$ cat src/rtl/rgb_gauss3x3_scan.sv
// rgb_gauss3x3_scan: scans an RGB frame buffer, converts each pixel to gray, applies a 3x3
// Gaussian kernel [1 2 1; 2 4 2; 1 2 1] / 16 and streams one result per pixel location.
// Border pixels are forced to 0.
// Optional build macro FILTER_THRESHOLD_EN: binarize the result against THRESH (255 / 0).
// Pipeline: address -> RAM data (1) -> window/kernel sum register (1) -> output register (1).
module rgb_gauss3x3_scan #(
    parameter int unsigned IMG_W     = 64,
    parameter int unsigned IMG_H     = 64,
    parameter int unsigned ADD_WIDTH = 12,
    parameter int unsigned THRESH    = 128
) (
    input  logic                 clk,
    input  logic                 rst,
    input  logic                 start,
    output logic                 busy,
    output logic                 done,
    output logic [ADD_WIDTH-1:0] address_read,
    input  logic [7:0]           data_r_R,
    input  logic [7:0]           data_r_G,
    input  logic [7:0]           data_r_B,
    output logic [ADD_WIDTH-1:0] addr_out,
    output logic [7:0]           data_out,
    output logic                 we_out
);

    localparam int unsigned N  = IMG_W * IMG_H;
    // Step counter runs past N-1 through the drain and pipeline flush.
    localparam int unsigned SW = ADD_WIDTH + 2;
    localparam int unsigned CW = (IMG_W > 1) ? $clog2(IMG_W) : 1;
`ifdef FILTER_THRESHOLD_EN
    localparam bit ThrEn = 1'b1;
`else
    localparam bit ThrEn = 1'b0;
`endif

    typedef enum logic [1:0] {StIdle, StScan, StDrain, StDone} state_e;

    state_e         state_q, state_d;
    logic [SW-1:0]  s_q, s_d;
    logic           step_v, step_real;

    // Stage 1: RAM data cycle
    logic           v1_q, real1_q;
    logic [SW-1:0]  s1_q;
    logic [9:0]     pix_sum;
    logic [7:0]     gray, lb_top, lb_mid;
    logic [23:0]    w1_q, w2_q;
    logic [11:0]    ksum;
    logic           center_v;
    logic [7:0]     lb0 [IMG_W];
    logic [7:0]     lb1 [IMG_W];
    logic [CW-1:0]  lb_col_q;
    logic [ADD_WIDTH-1:0] ck_q, cc_q, cr_q;

    // Stage 2: kernel sum register
    logic           v2_q, border2_q;
    logic [11:0]    sum2_q;
    logic [ADD_WIDTH-1:0] k2_q;
    logic [7:0]     filt, pix_val;

    function automatic logic [9:0] col_sum(input logic [23:0] col);
        return {2'b0, col[23:16]} + {1'b0, col[15:8], 1'b0} + {2'b0, col[7:0]};
    endfunction

    // FSM state register
    always_ff @(posedge clk) begin
        if (rst) begin
            state_q <= StIdle;
            s_q     <= '0;
        end else begin
            state_q <= state_d;
            s_q     <= s_d;
        end
    end

    // FSM next state and step counter
    always_comb begin
        state_d = state_q;
        s_d     = s_q;
        unique case (state_q)
            StIdle: begin
                if (start) begin
                    state_d = StScan;
                    s_d     = '0;
                end
            end
            StScan: begin
                s_d = s_q + 1'b1;
                if (s_q == SW'(N - 1)) state_d = StDrain;
            end
            StDrain: begin
                s_d = s_q + 1'b1;
                // Stay until the last write has left the pipeline.
                if (s_q == SW'(N + IMG_W + 3)) state_d = StDone;
            end
            StDone:  state_d = StIdle;
            default: state_d = StIdle;
        endcase
    end

    // FSM outputs
    always_comb begin
        busy         = 1'b0;
        done         = 1'b0;
        address_read = '0;
        step_v       = 1'b0;
        step_real    = 1'b0;
        unique case (state_q)
            StScan: begin
                busy         = 1'b1;
                address_read = s_q[ADD_WIDTH-1:0];
                step_v       = 1'b1;
                step_real    = 1'b1;
            end
            StDrain: begin
                busy         = 1'b1;
                address_read = ADD_WIDTH'(N - 1);
                step_v       = (s_q <= SW'(N + IMG_W));
            end
            StDone:  done = 1'b1;
            default: ;
        endcase
    end

    // Track which step the arriving RAM data belongs to
    always_ff @(posedge clk) begin
        if (rst) begin
            v1_q    <= 1'b0;
            real1_q <= 1'b0;
            s1_q    <= '0;
        end else begin
            v1_q    <= step_v;
            real1_q <= step_real;
            s1_q    <= s_q;
        end
    end

    // Gray conversion, window column assembly and kernel sum
    always_comb begin
        pix_sum  = {2'b0, data_r_R} + {1'b0, data_r_G, 1'b0} + {2'b0, data_r_B};
        gray     = real1_q ? 8'(pix_sum >> 2) : 8'd0;
        lb_top   = lb1[lb_col_q];
        lb_mid   = lb0[lb_col_q];
        ksum     = {2'b0, col_sum(w2_q)} + {1'b0, col_sum(w1_q), 1'b0}
                 + {2'b0, col_sum({lb_top, lb_mid, gray})};
        center_v = v1_q && (s1_q >= SW'(IMG_W + 1));
    end

    // Line buffers and window columns; contents survive reset
    always_ff @(posedge clk) begin
        if (v1_q) begin
            lb0[lb_col_q] <= gray;
            lb1[lb_col_q] <= lb_mid;
            w1_q          <= {lb_top, lb_mid, gray};
            w2_q          <= w1_q;
        end
    end

    // Line buffer column pointer and center coordinate counters
    always_ff @(posedge clk) begin
        if (rst || state_q == StIdle) begin
            lb_col_q <= '0;
            ck_q     <= '0;
            cc_q     <= '0;
            cr_q     <= '0;
        end else if (v1_q) begin
            lb_col_q <= (lb_col_q == CW'(IMG_W - 1)) ? '0 : lb_col_q + 1'b1;
            if (center_v) begin
                ck_q <= ck_q + 1'b1;
                if (cc_q == ADD_WIDTH'(IMG_W - 1)) begin
                    cc_q <= '0;
                    cr_q <= cr_q + 1'b1;
                end else begin
                    cc_q <= cc_q + 1'b1;
                end
            end
        end
    end

    // Kernel sum register
    always_ff @(posedge clk) begin
        if (rst) begin
            v2_q      <= 1'b0;
            sum2_q    <= '0;
            k2_q      <= '0;
            border2_q <= 1'b0;
        end else begin
            v2_q <= center_v;
            if (center_v) begin
                sum2_q    <= ksum;
                k2_q      <= ck_q;
                border2_q <= (cr_q == '0) || (cr_q == ADD_WIDTH'(IMG_H - 1)) ||
                             (cc_q == '0) || (cc_q == ADD_WIDTH'(IMG_W - 1));
            end
        end
    end

    // Normalize, optional binarization, border suppression
    always_comb begin
        filt    = 8'(sum2_q >> 4);
        pix_val = filt;
        if (ThrEn) pix_val = ({24'b0, filt} >= THRESH) ? 8'd255 : 8'd0;
        if (border2_q) pix_val = 8'd0;
    end

    // Output write stream; address and data hold between writes
    always_ff @(posedge clk) begin
        if (rst) begin
            we_out   <= 1'b0;
            addr_out <= '0;
            data_out <= '0;
        end else begin
            we_out <= v2_q;
            if (v2_q) begin
                addr_out <= k2_q;
                data_out <= pix_val;
            end
        end
    end

endmodule
$ cat config.mk
export PLATFORM = ihp-sg13g2
export DESIGN_NAME = rgb_gauss3x3_scan
export DESIGN_NICKNAME = d
export VERILOG_FILES = /design/src/rtl/rgb_gauss3x3_scan.sv
export SDC_FILE = /design/constraint.sdc
export NUM_CORES = 1
export LEC_CHECK = 0
export ABC_AREA = 1
export ABC_CLOCK_PERIOD_IN_PS = 3700
export BUFFER_PORTS_ARGS = -buffer_cell sg13g2_buf_2
export CORE_MARGIN = 17
export CORE_UTILIZATION = 62
export DETAILED_ROUTE_END_ITERATION = 12
export PLACE_DENSITY = 0.82
export SETUP_SLACK_MARGIN = 0.05
export SLEW_MARGIN = 20
export SYNTH_ARGS = -nofsm -noshare
export SYNTH_HDL_FRONTEND = slang
export SYNTH_SLANG_ARGS = --single-unit
$ cat constraint.sdc
create_clock -name clk -period 3.7 [get_ports clk]
set_input_delay 0.555 -clock clk [delete_from_list [all_inputs] [get_ports clk]]
set_output_delay 0.555 -clock clk [all_outputs]
set_load 0.01 [all_outputs]
Yosys cells after proc, flatten, opt, wreduce, memory -nomap -nowiden
Memories as Yosys holds them, arrays and structs flattened. A register that Yosys moved wholly into a read port is not among the register bits.
Index checks and enable logic that the tools add are counted.
{"block": "totals", "n_memories": 2, "in_bits": 27, "wordCells": 83, "ram_bits": 1024, "ff_bits": 169}
{"memory": "lb0", "words": 64, "width": 8, "read_ports": 1, "rd_ports_with_merged_regs": 1, "wr": 1, "line_no": "50", "source": "logic [7:0] lb0 [IMG_W];"}
{"memory": "lb1", "words": 64, "width": 8, "read_ports": 1, "rd_ports_with_merged_regs": 1, "wr": 1, "line_no": "51", "source": "logic [7:0] lb1 [IMG_W];"}
{"block": "classes", "addsub": 15, "n_reduce_logical": 14, "n_mux": 21, "magnitude_cmp": 2, "eq_ne": 11}
{"cell": "$add A10 B8 Y10", "n": 4}
{"cell": "$add A8 B9 Y10", "n": 4}
{"cell": "$add A12 B1 Y12 const B", "n": 3}
{"cell": "$mux W6", "n": 5}
{"cell": "$pmux W14 S2", "n": 1}
{"cell": "$eq A12 B6 Y1 const B", "n": 2}
{"cell": "$logic_not A12 Y1", "n": 2}
{"cell": "$pmux W12 S2", "n": 1}
{"cell": "$mux W8", "n": 2}
{"cell": "$add A14 B1 Y14 const B", "n": 1}
{"cell": "$eq A14 B12 Y1 const B", "n": 1}
{"cell": "$eq A14 B13 Y1 const B", "n": 1}
{"cell": "$ge A14 B7 Y1 const B", "n": 1}
{"cell": "$le A14 B13 Y1 const B", "n": 1}
{"cell": "$mux W14", "n": 1}
{"cell": "$add A10 B11 Y12", "n": 1}
{"cell": "$add A12 B10 Y12", "n": 1}
{"cell": "$mux W12", "n": 1}
{"cell": "$pmux W2 S4", "n": 1}
{"cell": "$add A6 B1 Y6 const B", "n": 1}
{"cell": "$eq A6 B6 Y1 const B", "n": 1}
{"cell": "$mux W2", "n": 3}
{"cell": "$ne A2 B2 Y1 const B", "n": 3}
{"cell": "$reduce_and A3 Y1", "n": 2}
{"cell": "10 further kinds", "n": 19}

Logic depth before layout (Yosys ltp)
Gate-level depths: netlist (run 1).
{"block": "logic_depth", "depth_word": 5, "ltp_mapped": 46}

Least setup slack after synthesis (run 1)
No wires, ideal clock.
{"block": "synth_timing", "kind": "input -> register", "from": "input port data_r_G[0]", "to": "register sum2_q[10]", "stages": 43, "path_buffers": 4, "setup_slack_ns": 0.448, "arrival_time_ns": 3.127, "setup_ns": 0.125, "cell_sequence": "inv_2 nand2_2 nand2_1 nand2_1 nand3_1 o21ai_1 nand2_2 nand2_2 nand2_2 nand2_2 nand2_2 nand2_2 nand2_2 nand2_2 nand2b_2 nand3_1 nand3_1 buf_8 (+7 left out) buf_2 inv_2 a21oi_2 inv_1 nand3_1 nand3_1 buf_4 nand3_1 nand2_2 nand3_1 nand2_2 nand2_2 nand2_2 nand2_2 nand2_2 nand2_2 nand2_2 a21oi_2"}
{"block": "synth_between", "elab_chain_len": 5}
{"item": "start: declaration", "line_no": "19", "source": "input logic [7:0] data_r_G,"}
{"item": "$add A8 B9 Y10", "line_no": "140", "source": "pix_sum = {2'b0, data_r_R} + {1'b0, data_r_G, 1'b0} + {2'b0, data_r_B};"}
{"item": "$add A10 B8 Y10", "line_no": "140"}
{"item": "$mux W8", "line_no": "141", "source": "gray = real1_q ? 8'(pix_sum >> 2) : 8'd0;"}
{"item": "$add A10 B8 Y10", "line_no": "62", "source": "return {2'b0, col[23:16]} + {1'b0, col[15:8], 1'b0} + {2'b0, col[7:0]};"}
{"item": "$add A12 B10 Y12", "line_no": "145", "source": "+ {2'b0, col_sum({lb_top, lb_mid, gray})};"}
{"item": "end signal: assignment", "line_no": "190", "source": "sum2_q <= ksum;"}
{"item": "end: declaration", "line_no": "57", "source": "logic [11:0] sum2_q;"}
Every way passes these cells.
A chain may end at the register's enable or synchronous reset.

==> impl_metrics.toml, run 1 <==
[die]
dieArea_um2 = 205000
die_w_um = 453
die_h_um = 453
tap-cell-count = 0
rows = 110
io_pins = 62
core_um2 = 174000
start_util_pct = 62.5

[clocking]
clkLatencyLatePin_ps = 420
clock-sinks = 1195
path_clk_slew_ps = 30
clockBufferDepth = 4
cts_buffers = 199
htree_levels = 5
cts_tree = "done"
cts-hold-fix-buffers = 0
cts-root-buf = "buf_16"

[sta]
clock_skew_ps = 13.4
tightestPinTransition_ps = 656
min_period_over_period_pct = 100
fanout_violations = 1
rsz0062_at_grt = "true"
setup_ws_ps = -10.3
fmax_ghz = 0.270
hold_viol = 0
slew_headroom_pct = 73.8
setup_viol = 1
min_period_ps = 3710
slew_violations = 0
whs_ps = 298

[synthesis]
synthSimpleGateAreaFrac_pct = 17.2
synth_comb_area_leader = "compound AO/OA/AOI/OAI gates"
synth_compound_area_share_pct = 17.2
ys_seq_area_share_pct = 53.8
synth-xor-area-share_pct = 1.17
syn-cell-area_um2 = 109000
yosysWarnings = 1
post_synth.cell_area_avg_um2 = 15.7
yosys.cell_types.count = 33
synthFlopType = "dfrbpq_1"
syn_inst = 6928
synth-seq-cells = 1195
synthMuxAreaShare_pct = 2.30

[setup_path]
cp-end-kind = "flop"
required_ps = 3990
path_max_fanout = 7
cp_common_cell = "nand2_2"
r2r_slack_ps = -10
cpPeakStageDelay_ps = 230
cp.arrival_ps = 4000
worstSetupStartpointType = "flop"
rr_worst_depth = 37
timing.rr.end = "sum2_q[10]"
slowest_stage = "a221oi_1"
worst-setup-path-type = "reg -> reg"

[detailed_routing]
drc = 0
vias = 54000
wl_per_cell_um = 27.9
via_per_inst = 6.15
drt_iter0_markers = 4299
wl_um = 245000
ant_nets = 0
drt_pass1_iterations = 5

[global_routing]
grt_pass1_wl_um = 373000
grt_usage_pct = 15.1
grt_start_max_net_pins = 17
overflow = 0
antenna_found_initial = 0
grt_pass1_vias = 51900

[layout]
final_cell_mix = "a21oi_1, tiehi, dfrbpq_1"
drive_gt1_share_pct = 7.26
final_common_cell = "a21oi_1"
nNetsFinal = 8800
fin_area_um2 = 131000
antenna_cells = 0
fin_cells = 8782
syn_to_final_growth_pct = 20.2

[pwr]
finalPower_mw = 40.0
vdd_ir_drop_max_v = 0.0367
power.leakage_nw = 3640
powerDensity_nw_per_um2 = 306

[hold_path]
whs_path_depth = 2
min_to = "k2_q[6]"
hold_start = "k2_q[6]"
hold_path.class = "reg -> reg"

[flow_run]
drv_cap = 0

[place]
dp_hpwl_um = 182000
post-place-ws_ps = -299
port_buffers = 61
place_congestion = 0.491
place_inst = 8533
place_area_um2 = 120000

[outcome]
violations = "max-fanout violations, negative setup slack"
status = "finished, violations left"
where the power goes:
group	internal [mW]	switching, mW
clock	8.25	4.03
sequential	17.3	0.210
combinational	4.11	6.09
total	29.7	10.3
final cells by class:
cell class                 count  area, um^2
timing repair buffer        1132       10200
clock buffer                 210        9530
sequential                  1195       58500
inverter                     450        2470
tie                         1195        8670
fill                        7119       43300
multi-input combinational   4600       41400
cell usage after synthesis, types with 38 or more instances:
library cell / count / area share, %
a21oi_1: 1397 / 12
dfrbpq_1: 1195 / 54
nor2_1: 1155 / 7.7
nand2_1: 501 / 3.3
buf_1: 476 / 3.2
inv_1: 442 / 2.2
o21ai_1: 431 / 3.6
nand3_1: 321 / 2.7
nand2b_1: 175 / 1.5
mux2_1: 138 / 2.3
a22oi_1: 115 / 1.1
buf_4: 76 / 1.0
buf_2: 71 / 0.59
nor3_1: 68 / 0.57
buf_8: 59 / 1.3
nand2_2: 50 / 0.50
xor2_1: 50 / 0.67
xnor2_1: 38 / 0.51
stage by stage:
step           setup TNS [ps]  utilization (%)
5_1_grt                 -1200             75.1
3_3_place_gp             -152             69.0
4_1_cts                     0             74.9
3_5_place_dp            -1150             69.0
6_report                -10.3             75.1
2_1_floorplan               0                -
state kept, by name, summed over array words and instances, names as in the netlist, 6 cells and up, named ones only:
signal and count:
k2_q 12, ck_q 12, s_q 14, lb1 512, lb_col_q 6, w2_q 24, cc_q 12, addr_out 12
lb0 512, cr_q 12, s1_q 14, sum2_q 8, w1_q 24, data_out 8
worst max-delay path, delay by kind of cell (launching register included):
family / cells / cell delay [ps]
xor gates and xnor gates: 1 / 140
AOI/OAI and AO/OA: 9 / 900
and+or+nand+nor: 19 / 1440
buffers and inverters: 8 / 860
DFF: 1 / 220
metal layers:
metal   global-route usage (%)  routed length, um
Metal2                    37.5             121000
Metal4                    1.37              20300
Metal5                  0.0232                711
Metal3                    23.1             103000
worst max-delay path by stage:
stage / cells past startpoint / to / startpoint
floorplan: 43 / sum2_q[10] / data_r_G[0]
finish: 37 / sum2_q[10] / flop
CTS: 26 / sum2_q[10] / flop
global placement: 35 / sum2_q[9] / flop
detailed placement: 37 / sum2_q[10] / flop
global route: 33 / sum2_q[10] / flop
logic make-up (layout without fill, tap and decap cells):
family	Yosys count	in the layout
and+or+nand+nor	2366	2366
AOI/OAI and AO/OA	2008	2008
DFF	1195	1195
buffers and inverters	1132	1792
muxes	138	138
xor gates and xnor gates	88	88
other	1	1195
repair_timing:
item / in CTS / in global routing
setup buffers: 30 / 16
pin swaps: 40 / 58
gates resized for setup: 71 / 62
endpoints found under the setup margin: 15 / 7
hold endpoints to repair: 0 / 0
Note: power is estimated with default switching activity, not from simulation.
==> inputs of run 2 (changes only) <==
Settings changed: CORE_UTILIZATION 62 to 60, PLACE_DENSITY 0.82 to 0.8.
==> run 2 against run 1 <==
  * The flow finishes with violations (max-fanout violations)
  * Clock skew increased by 1.2 ps
  * Maximum frequency increased by 1.5%
  * Worst setup slack improved by 55 ps
  * Global-route usage decreased by 0.83 points
  * Sequential share of layout area increased by 0.20 points
  * First-iteration DRC count decreased by 8.6%
  * Via count decreased by 2.0%
  * Utilization decreased by 2.8 points
  * Clock-buffer cell count unchanged
  * Critical path type unchanged
  * Largest cell class unchanged
==> impl_metrics.toml, run 2 (synthesis gave the netlist of run 1 again) <==
[pwr]
vdd_ir_drop_max_v = 0.0360
pwr-share-comb_pct = 25.2
p_seq_share_pct = 43.9
intPower_mw = 29.6
switching_share_pct = 25.9
power.net_switching_mw = 10.3
p_clk_share_pct = 30.8
power.leakage_nw = 3980
powerDensity_nw_per_um2 = 307

[setup_path]
cp_common_cell = "nand2_2"
cpPeakStageDelay_ps = 230
path_max_fanout = 8
worst-setup-path-type = "reg -> reg"
slowest_stage = "dfrbpq_2"
worstSetupStartpointType = "flop"
rr_worst_depth = 38
cp.arrival_ps = 3960
cp-end-kind = "flop"
required_ps = 4000

[sta]
whs_ps = 292
fmax_ghz = 0.274
setup_viol = 0
hold_viol = 0
min_period_ps = 3650
slew_violations = 0
rsz0062_at_grt = "true"
fanout_violations = 1
tightestPinTransition_ps = 588
min_period_over_period_pct = 98.8
slew_headroom_pct = 76.5
clock_skew_ps = 14.6

[flow_run]
drv_cap = 0

[die]
core_um2 = 180000
die_w_um = 460
start_util_pct = 60.4
io_pins = 62
die_h_um = 460
tap-cell-count = 0
rows = 112
dieArea_um2 = 211000

[clocking]
cts-hold-fix-buffers = 0
clockBufferDepth = 4
clock-sinks = 1195
clkLatencyLatePin_ps = 420
path_clk_slew_ps = 30
htree_levels = 5
cts-root-buf = "buf_16"
cts_tree = "done"
cts_buffers = 199

[layout]
final_common_cell = "a21oi_1"
nFillCells = 7896
syn_to_final_growth_pct = 19.7
fin_cells = 8734
drive_gt1_share_pct = 7.02
final_cell_mix = "a21oi_1, tiehi, dfrbpq_1"
top_regs = "lb0: 512 flops, lb1: 512 flops"
antenna_cells = 0
nNetsFinal = 8752

[detailed_routing]
wl_per_cell_um = 27.5
drt_iter0_markers = 3930
via_per_inst = 6.06
drt_pass1_iterations = 7
wl_um = 240000
drc = 0
vias = 52900
ant_nets = 0

[global_routing]
grt_pass1_vias = 50800
grt_start_max_net_pins = 17
grt_usage_pct = 14.3
grt_pass1_wl_um = 364000
overflow = 0
antenna_found_initial = 1

[place]
place_inst = 8507
place_congestion = 0.489
port_buffers = 61
dp_hpwl_um = 182000

[hold_path]
whs_path_depth = 2
hold_path.class = "reg -> reg"

[outcome]
status = "finished, violations left"
violations = "max-fanout violations"
[run 2: power groups by stage]
stage,clock (mW),sequential (mW),combinational [mW]
final,12.3,17.6,10.1
after global routing,12.8,17.6,11.2
after CTS,12.3,17.6,9.74
after detailed placement,0,17.7,9.59
after global placement,0,17.7,9.45
after floorplan,0,17.6,6.82
[run 2: through the flow]
stage | util, % | setup slack (ps) | instance area (um^2) | setup TNS [ps] | total power [mW]
after floorplan | - | 448 | 117000 | 0 | 24.4
after global placement | 66.6 | 7.28 | 120000 | 0 | 27.1
after detailed placement | 66.7 | -281 | 120000 | -1100 | 27.3
after CTS | 72.0 | 50.5 | 130000 | 0 | 39.6
after global routing | 72.3 | -207 | 130000 | -622 | 41.5
final | 72.3 | 45.2 | 130000 | 0 | 40.0
[run 2: routing by layer]
metal / vias up / track usage [%] / routed length [um]
Metal3: 2112 / 22.3 / 103000
Metal2: 24500 / 35.3 / 121000
Metal5: - / 0.0738 / 531
Metal4: 31 / 0.708 / 15600
Metal1: 26200 / - / -
[run 2: path summary, 6_finish.rpt]
check | start | endpoint | slack (ps)
worst max-delay path | flop | sum2_q[10] | 50
worst min register to register | k2_q[0] | addr_out[0] | 290
worst max register to register | flop | sum2_q[10] | 50
worst min-delay path | k2_q[0] | addr_out[0] | 290
[run 2: timing repair]
item	in CTS	in global routing
endpoints found under the setup margin	7	8
pin swaps	7	49
setup buffers	6	11
resized for setup	14	90
hold endpoints to repair	0	0
[run 2: area by class of cell]
class                           instances  area [um^2]  area share [%]
Multi-Input combinational cell       4600        41400            31.8
Sequential cell                      1195        58500            45.0
Inverter                              450         2480            1.90
Timing Repair Buffer                 1084         9620            7.39
Tie cell                             1195         8670            6.66
Clock buffer                          210         9530            7.32
[run 2: worst max-delay path: cells and delay by family (launching register included)]
family / cells / cell delay (ps)
XOR/XNOR: 2 / 190
flip-flops: 1 / 230
AO/OA/AOI/OAI: 8 / 680
AND/OR/NAND/NOR: 20 / 1660
buffers and inverters: 8 / 790
